### src/rtl/clk_gate_ctrl.sv
// Clock-gate enable controller with wake settle, round-robin grant and idle linger.
// Optional scan override of CLK_EN via TEST_MODE when CLK_GATE_CTRL_DFT_EN is defined.
module clk_gate_ctrl #(
  parameter int NUM_REQ  = 4,
  parameter int WAKE_CYC = 2,
  parameter int IDLE_CYC = 4
) (
  input  logic               CLK,
  input  logic               RST,
`ifdef CLK_GATE_CTRL_DFT_EN
  input  logic               TEST_MODE,
`endif
  input  logic [NUM_REQ-1:0] REQ,
  output logic [NUM_REQ-1:0] GNT,
  output logic               CLK_EN,
  output logic               BUSY
);

  localparam int MAXC = (WAKE_CYC > IDLE_CYC) ? WAKE_CYC : IDLE_CYC;
  localparam int CW   = $clog2(MAXC + 1);
  localparam int PW   = $clog2(NUM_REQ);

  localparam logic [CW-1:0] WAKE_LD = CW'(WAKE_CYC - 1);
  localparam logic [CW-1:0] IDLE_LD = CW'(IDLE_CYC - 1);
  localparam logic [PW-1:0] LAST    = PW'(NUM_REQ - 1);

  typedef enum logic [1:0] {
    OFF,
    WAKE,
    GRANT,
    LINGER
  } state_t;

  state_t               state_q, state_d;
  logic [CW-1:0]        cnt_q, cnt_d;
  logic [PW-1:0]        ptr_q, ptr_d;
  logic [NUM_REQ-1:0]   gnt_q, gnt_d;
  logic                 en_q, en_d;

  logic [NUM_REQ-1:0]   cand;
  logic [NUM_REQ-1:0]   win_oh;
  logic [PW-1:0]        win_idx;
  logic [PW-1:0]        ptr_nxt;
  logic                 found;
  int                   j;

  // A releasing owner is masked out so it competes only from the next edge.
  always_comb begin
    cand    = (state_q == GRANT) ? (REQ & ~gnt_q) : REQ;
    win_oh  = '0;
    win_idx = '0;
    found   = 1'b0;
    j       = 0;
    for (int i = 0; i < NUM_REQ; i++) begin
      j = int'(ptr_q) + i;
      if (j >= NUM_REQ) j = j - NUM_REQ;
      if (!found && cand[j]) begin
        found      = 1'b1;
        win_oh[j]  = 1'b1;
        win_idx    = PW'(j);
      end
    end
    ptr_nxt = (win_idx == LAST) ? '0 : win_idx + PW'(1);
  end

  always_comb begin
    state_d = state_q;
    cnt_d   = cnt_q;
    ptr_d   = ptr_q;
    gnt_d   = gnt_q;
    en_d    = en_q;
    unique case (state_q)
      OFF: begin
        gnt_d = '0;
        en_d  = 1'b0;
        if (|REQ) begin
          state_d = WAKE;
          en_d    = 1'b1;
          cnt_d   = WAKE_LD;
        end
      end
      WAKE: begin
        en_d  = 1'b1;
        gnt_d = '0;
        if (cnt_q == '0) begin
          if (found) begin
            state_d = GRANT;
            gnt_d   = win_oh;
            ptr_d   = ptr_nxt;
          end else begin
            state_d = LINGER;
            cnt_d   = IDLE_LD;
          end
        end else begin
          cnt_d = cnt_q - CW'(1);
        end
      end
      GRANT: begin
        en_d = 1'b1;
        if (|(REQ & gnt_q)) begin
          gnt_d = gnt_q;
        end else if (found) begin
          gnt_d = win_oh;
          ptr_d = ptr_nxt;
        end else begin
          state_d = LINGER;
          gnt_d   = '0;
          cnt_d   = IDLE_LD;
        end
      end
      LINGER: begin
        en_d  = 1'b1;
        gnt_d = '0;
        if (found) begin
          state_d = GRANT;
          gnt_d   = win_oh;
          ptr_d   = ptr_nxt;
        end else if (cnt_q == '0) begin
          state_d = OFF;
          en_d    = 1'b0;
        end else begin
          cnt_d = cnt_q - CW'(1);
        end
      end
      default: begin
        state_d = OFF;
        gnt_d   = '0;
        en_d    = 1'b0;
      end
    endcase
  end

  always_ff @(posedge CLK) begin
    if (RST) begin
      state_q <= OFF;
      cnt_q   <= '0;
      ptr_q   <= '0;
      gnt_q   <= '0;
      en_q    <= 1'b0;
    end else begin
      state_q <= state_d;
      cnt_q   <= cnt_d;
      ptr_q   <= ptr_d;
      gnt_q   <= gnt_d;
      en_q    <= en_d;
    end
  end

  assign GNT  = gnt_q;
  assign BUSY = (state_q != OFF);

`ifdef CLK_GATE_CTRL_DFT_EN
  assign CLK_EN = en_q | TEST_MODE;
`else
  assign CLK_EN = en_q;
`endif

endmodule

### config.mk
export PLATFORM = asap7
export DESIGN_NAME = clk_gate_ctrl
export DESIGN_NICKNAME = d
export VERILOG_FILES = /design/src/rtl/clk_gate_ctrl.sv
export SDC_FILE = /design/constraint.sdc
export NUM_CORES = 1
export LEC_CHECK = 0
export BUFFER_PORTS_ARGS = -buffer_cell BUFx2_ASAP7_75t_R
export CORE_UTILIZATION = 29
export CORNER = BC
export CTS_BUF_LIST = BUFx2_ASAP7_75t_R
export DETAILED_ROUTE_END_ITERATION = 6
export GPL_TIMING_DRIVEN = 0
export PLACE_DENSITY_LB_ADDON = 0.3
export SLEW_MARGIN = 5
export SYNTH_ARGS = -nofsm -noshare
export SYNTH_HDL_FRONTEND = slang
export SYNTH_SLANG_ARGS = --single-unit
### constraint.sdc
# times in ps, capacitances in fF
create_clock -name CLK -period 590 [get_ports CLK]
set_clock_uncertainty 20 [all_clocks]
set_input_delay 59 -clock CLK [delete_from_list [all_inputs] [get_ports CLK]]
set_output_delay 59 -clock CLK [all_outputs]
set_load 0.5 [all_outputs]
==> reports/summary.txt, run 1 <==
Ant diodes: 0
Clk network pwr share: 14.2%
Fin. Hold Viols: 0
Routability cong.: 0.5153
Final ANT Viol Nets: 0
CP max FO: 10
Gr usage total: 4.875%
Remaining DRCs: 0
Cell variety after synth: 33
Pre-CTS setup slack: 356.1 ps
RSZ-0062 raised after global routing: no
CTS H-tree depth: 1
Largest net degree at the start of global routing: 11
Post-CTS Setup Repair Bufs: 0
Critical Path RT: 593 ps
#FFs+latches synth: 12
CTS tree: built
Final min period: 229.1 ps
# clock sinks: 12
Mapped Nets: 132
Worst r2r src: state_q[1]
CP arrival: 232 ps
Comb pwr share: 52.7%
Switching Share: 39.04%
Fraction of layout cells with a size suffix above 1: 42.55%
P_int: 0.00008065 W
Worst-margin pin slew: 49.84 ps
Crit. End Element: register
Post-synthesis cell area: 15.67 sq um
Critical path's slowest cell: DFFHQNx1
1st-iter DRT viols: 56
Clk pin slew, worst setup/hold paths: 18 ps
Synth warn: 1
Fin. max-slew vios: 0
Vias in the first global route: 1,110
Status: complete, no violations
Drt wl/cell: 1.767 um
Leakage: 10.67 nW
Fill count: 258
Detailed placement HPWL: 251.3 um
# rows: 26
Total negative slack: 0 ps
Worst setup margin: 360.9 ps
Initial core utilization: 30.63%
Syn_area_per_cell: 0.1244 sq um
Cell Chain, Critical Path: BUFx6f > OA31x2 > OR5x1 > AO211x2 > OR4x1 > AOI21x1
Root Driver: BUFx2
Fmax: 4364 MHz
Worst Setup SP: state_q[1]
CTS resizes: 0
DR pass1 iterations: 2
Asr flop ratio synth: 0%
Worst skew pair latency: 31 ps
Endpoints failing setup: 0
Critical path class: register to register
I/O pins: 12
Critical Path Max Stage Delay: 57 ps
Rel. slew slack: 84.42%
P&R area growth vs syn: 16.55%
Worst Setup Start Kind: register
Hold buffers post-CTS: 0
Max Cap Viol: 0
Design Power: 0.0001323 W
Worst Hold Launch: RST
Worst hold path type: input pin to register
Routed vias: 1,268
GR Overflow Total: 0
PD cells: 7243 nW/um^2
Die extent in x: 9.351 um
CTS Buffer Depth: 2
DP Cell Count: 189
Port buffer count: 11
CTS buffer count: 3
Worst vdd ir: 0.001050 V
Sequential-to-total area share from yosys stat: 22.33%
Nets: 148
First-pass GRT wire length: 546 um
Crit share post-route: 38.84%
Main flop type after synthesis: DFFHQNx1
NetSw: 0.00005167 W
Placeable Area: 51.18 sq um
Final Non-Filler Cells: 193
Die Ht: 9.351 um
Syn Inst Count: 126
Routed Wire Length: 341 um
Full die area: 87.44 sq um
Via/cell ratio: 6.570
Fraction of power consumed by sequential logic: 33.1%
logic make-up after synthesis:
group	Yosys count	synth area share, %
flops	12	22.33
fa+ha+maj	1	0.8372
compound gates	44	37.86
buf+inv	24	11.16
simple gates	45	27.81
critical path: cells and delay by family, from the launching register on:
family          cells  cell delay [ps]
buf+inv             1               25
simple gates        2               61
flops               1               57
compound gates      3               56
layout by cell type, fill, tap and decap left out, types with 5 or more instances in the layout:
master	netlist	layout
BUFx2	2	16
DFFHQNx1	12	12
INVx1	12	12
AO21x1	11	11
OR3x1	10	10
AND3x1	9	9
AND2x2	7	7
AO22x1	7	7
OA211x2	6	6
INVx2	4	5
flip-flops by register name, indices dropped and copies added (netlist names):
| name | count |
|---|---|
| GNT | 4 |
| cnt_q | 3 |
| ptr_q | 2 |
| state_q | 2 |
| CLK_EN | 1 |
path summary, 6_finish.rpt:
path / slack (ps) / end / depth (start not counted)
setup / recovery: 361 / cnt_q[1] / 6
setup reg to reg: 361 / cnt_q[1] / 6
hold reg to reg: 36 / GNT[3] / 3
hold / removal: 14 / cnt_q[1] / 2
cells in the mapped netlist, types with 2 or more instances:
master    instances  area (sq um)
NAND2x1           3        0.2624
DFFHQNx1         12         3.499
AO22x1            7        0.9185
AND5x1            2        0.2333
AND3x1            9        0.7873
OA31x2            4        0.8748
NOR2x1            4        0.3499
AO32x1            3        0.3499
INVx3             2        0.1458
AO31x2            4        0.9331
AO21x1           11        0.9623
OA211x2           6        0.6998
INVx2             4        0.2333
AND2x2            7        0.6124
OR3x2             2        0.2041
INVx1            12        0.5249
OR4x1             3        0.3062
BUFx6f            3        0.4374
OR3x1            10        0.8748
BUFx2             2        0.1458
OA21x2            4        0.4082
per-layer routing:
metal | wire length, um | GRT usage (%) | vias up
M7 | 0 | 0 | -
M1 | - | - | 498
M5 | 5 | 1.273 | 0
M6 | 0 | 0 | 0
M4 | 26 | 1.688 | 2
M3 | 153 | 8.819 | 52
M2 | 156 | 11.94 | 716
cell type report:
type | count | area (sq um) | share of cell area (%)
timing repair buffer | 11 | 0.8019 | 4.389
sequential | 12 | 3.499 | 19.15
clock buffer | 3 | 0.2187 | 1.197
clock inverter | 1 | 0.05832 | 0.3192
tap | 52 | 1.516 | 8.300
multi-input combinational | 90 | 10.42 | 57.06
buffer | 6 | 0.8456 | 4.629
inverter | 18 | 0.9040 | 4.948
power by group through the flow:
stage	combinational, W	clock [W]	sequential (W)
floorplan	0.0000610	0	0.0000440
global route	0.0000727	0.0000200	0.0000439
finish	0.0000698	0.0000188	0.0000438
CTS	0.0000697	0.0000192	0.0000436
detailed placement	0.0000696	0	0.0000448
global placement	0.0000692	0	0.0000447
metrics by stage:
| stage | area (sq um) | hold slack [ps] | utilization [%] |
|---|---|---|---|
| floorplan | 15.67 | 31.06 | - |
| global placement | 17.99 | 34.53 | 35.16 |
| detailed placement | 17.99 | 34.88 | 35.16 |
| CTS | 18.27 | 14.00 | 35.70 |
| global route | 18.27 | 14.23 | 35.70 |
| finish | 18.27 | 14.35 | 35.70 |
Power figures use the tool's default switching activity.
==> run 2: changes to the inputs <==
- clock period: 590 -> 220 ps (I/O delays scaled with it)
==> run 2 against run 1 <==
Compared with the run above:
- non-clock buffer count up 13
- global-route usage up 0.11 points
- critical path depth unchanged
- largest cell class unchanged
- critical path type unchanged
- largest power group unchanged
- highest routed layer unchanged
==> reports/summary.txt, run 2 (synthesized netlist as in run 1, its figures left out) <==
Rel. slew slack: 86.51%
Vias in the first global route: 1,150
Initial core utilization: 30.63%
Worst skew pair latency: 31 ps
Fmax: 4638 MHz
Post-route cell area: 19.38 sq um
Final Core Density: 37.86%
Fin. Hold Viols: 0
Fin. max-slew vios: 0
Endpoints failing setup: 0
Crit share post-route: 98.01%
Crit-path leading delay family: simple AND/OR/NAND/NOR gates
Max Cap Viol: 0
Commonest non-fill, non-tap cell in the layout: BUFx2
M2 WL: 153 um
Hold Path Depth: 5
Routed Wire Length: 353 um
Worst r2r src: state_q[1]
Worst reg2reg endpoint: cnt_q[1]
CTS Buffer Depth: 2
CP arrival: 219 ps
Register-to-register path setup slack: 4 ps
Final ANT Viol Nets: 0
Worst Hold Launch: RST
I/O pins: 12
Detailed placement HPWL: 251.3 um
PD cells: 19,230 nW/um^2
CTS buffer count: 3
Remaining DRCs: 0
Status: complete, no violations
Critical Path RT: 223 ps
Worst path bufs/invs: 1
GR Overflow Total: 0
Final min period: 215.6 ps
# rows: 26
Die Ht: 9.351 um
Routed wl M4: 31 um
Nets: 161
Port buffer count: 11
1st-iter DRT viols: 60
Crit. End Element: register
Cell Chain, Critical Path: BUFx6f > OA31x2 > OR5x1 > AO211x2 > OR4x1 > AOI21x1
Worst-margin pin slew: 43.18 ps
DR pass1 iterations: 2
Clk pin slew, worst setup/hold paths: 19 ps
Critical path's slowest cell: DFFHQNx2
P&R area growth vs syn: 23.62%
Root Driver: BUFx2
Fraction of layout cells with a size suffix above 1: 48.05%
Design Power: 0.0003726 W
Leakage: 11.65 nW
Largest net degree at the start of global routing: 11
Ant diodes: 0
Min Hold Slack: 11.22 ps
Routability cong.: 0.5153
Via/cell ratio: 6.461
Die extent in x: 9.351 um
Critical Path Max Stage Delay: 55 ps
Total negative slack: 0 ps
Hold path endpoint: cnt_q[1]
CP max FO: 7
Worst hold path type: input pin to register
# clock sinks: 12
Placed cell areas: 17.99 sq um
Worst R2R Path Depth: 6
CTS H-tree depth: 1
Critical path class: register to register
Full die area: 87.44 sq um
Routed length on M3: 162 um
CTS tree: built
Worst Setup Start Kind: register
Routed vias: 1,331
Number of flip-flops in the largest register: 4
Most frequent cells in the layout: 19 x BUFx2, 12 x INVx1, 11 x DFFHQNx1, 11 x AO21x1
Drt wl/cell: 1.714 um
Gr usage total: 4.982%
Placeable Area: 51.18 sq um
Worst vdd ir: 0.002979 V
First-pass GRT wire length: 559 um
run 2: cell types whose count changed in the layout (fill, tap and decap cells not counted):
cell      before  now
DFFHQNx1      12   11
BUFx2         16   19
BUFx3          0   10
DFFHQNx2       0    1
run 2: worst max path at each step:
stage	start	to	cells after the start	slack, ps
after detailed placement	state_q[1]	cnt_q[1]	6	-9
after CTS	state_q[1]	cnt_q[1]	6	0.6
final	state_q[1]	cnt_q[1]	6	4
after global routing	state_q[1]	cnt_q[0]	7	-0.6
after global placement	state_q[1]	cnt_q[1]	6	-9
after floorplan	state_q[1]	cnt_q[1]	6	3
run 2: worst register-to-register path: cells and delay by family (launching register included):
| family | cells | stage delay [ps] |
|---|---|---|
| AOI/OAI and AO/OA | 3 | 52 |
| buffers and inverters | 1 | 21 |
| DFF | 1 | 55 |
| and+or+nand+nor | 2 | 60 |
run 2: per-layer routing:
metal  track usage (%)  share of wire, %  up-vias
M1                   -                 -      524
M2               11.98                43      730
M3               9.287                46       73
M4               1.641               8.8        4
M5               1.273               1.4        0
M6                   0                 0        0
M7                   0                 0        -
run 2: power breakdown:
group          internal, W  total (W)  switching [W]
Combinational     0.000107   0.000205      0.0000973
Clock            0.0000199  0.0000506      0.0000307
Sequential        0.000103   0.000117      0.0000145
Total             0.000230   0.000373       0.000142
run 2: area by class of cell:
cell class	instances	area, sq um
buffer	6	0.8456
clock buffer	3	0.2187
clock inverter	1	0.05832
fill	265	31.80
inverter	18	0.9040
multi-input combinational	90	10.42
sequential	12	3.514
tap	52	1.516
timing repair buffer	24	1.895
run 2: per-stage QoR:
step	cells	setup slack, ps
4_1_cts	198	0.6043
6_report	206	4.388
3_5_place_dp	189	-8.909
3_3_place_gp	189	-9.351
2_1_floorplan	126	3.074
5_1_grt	206	-0.6455
run 2: repair_timing:
item / CTS / global route
hold buffers: 3 / 0
hold endpoints to repair: 2 / 0
setup buffers: 2 / 8
pin swaps: 0 / 5
resized for setup: 1 / 0
endpoints found under the setup margin: 2 / 3
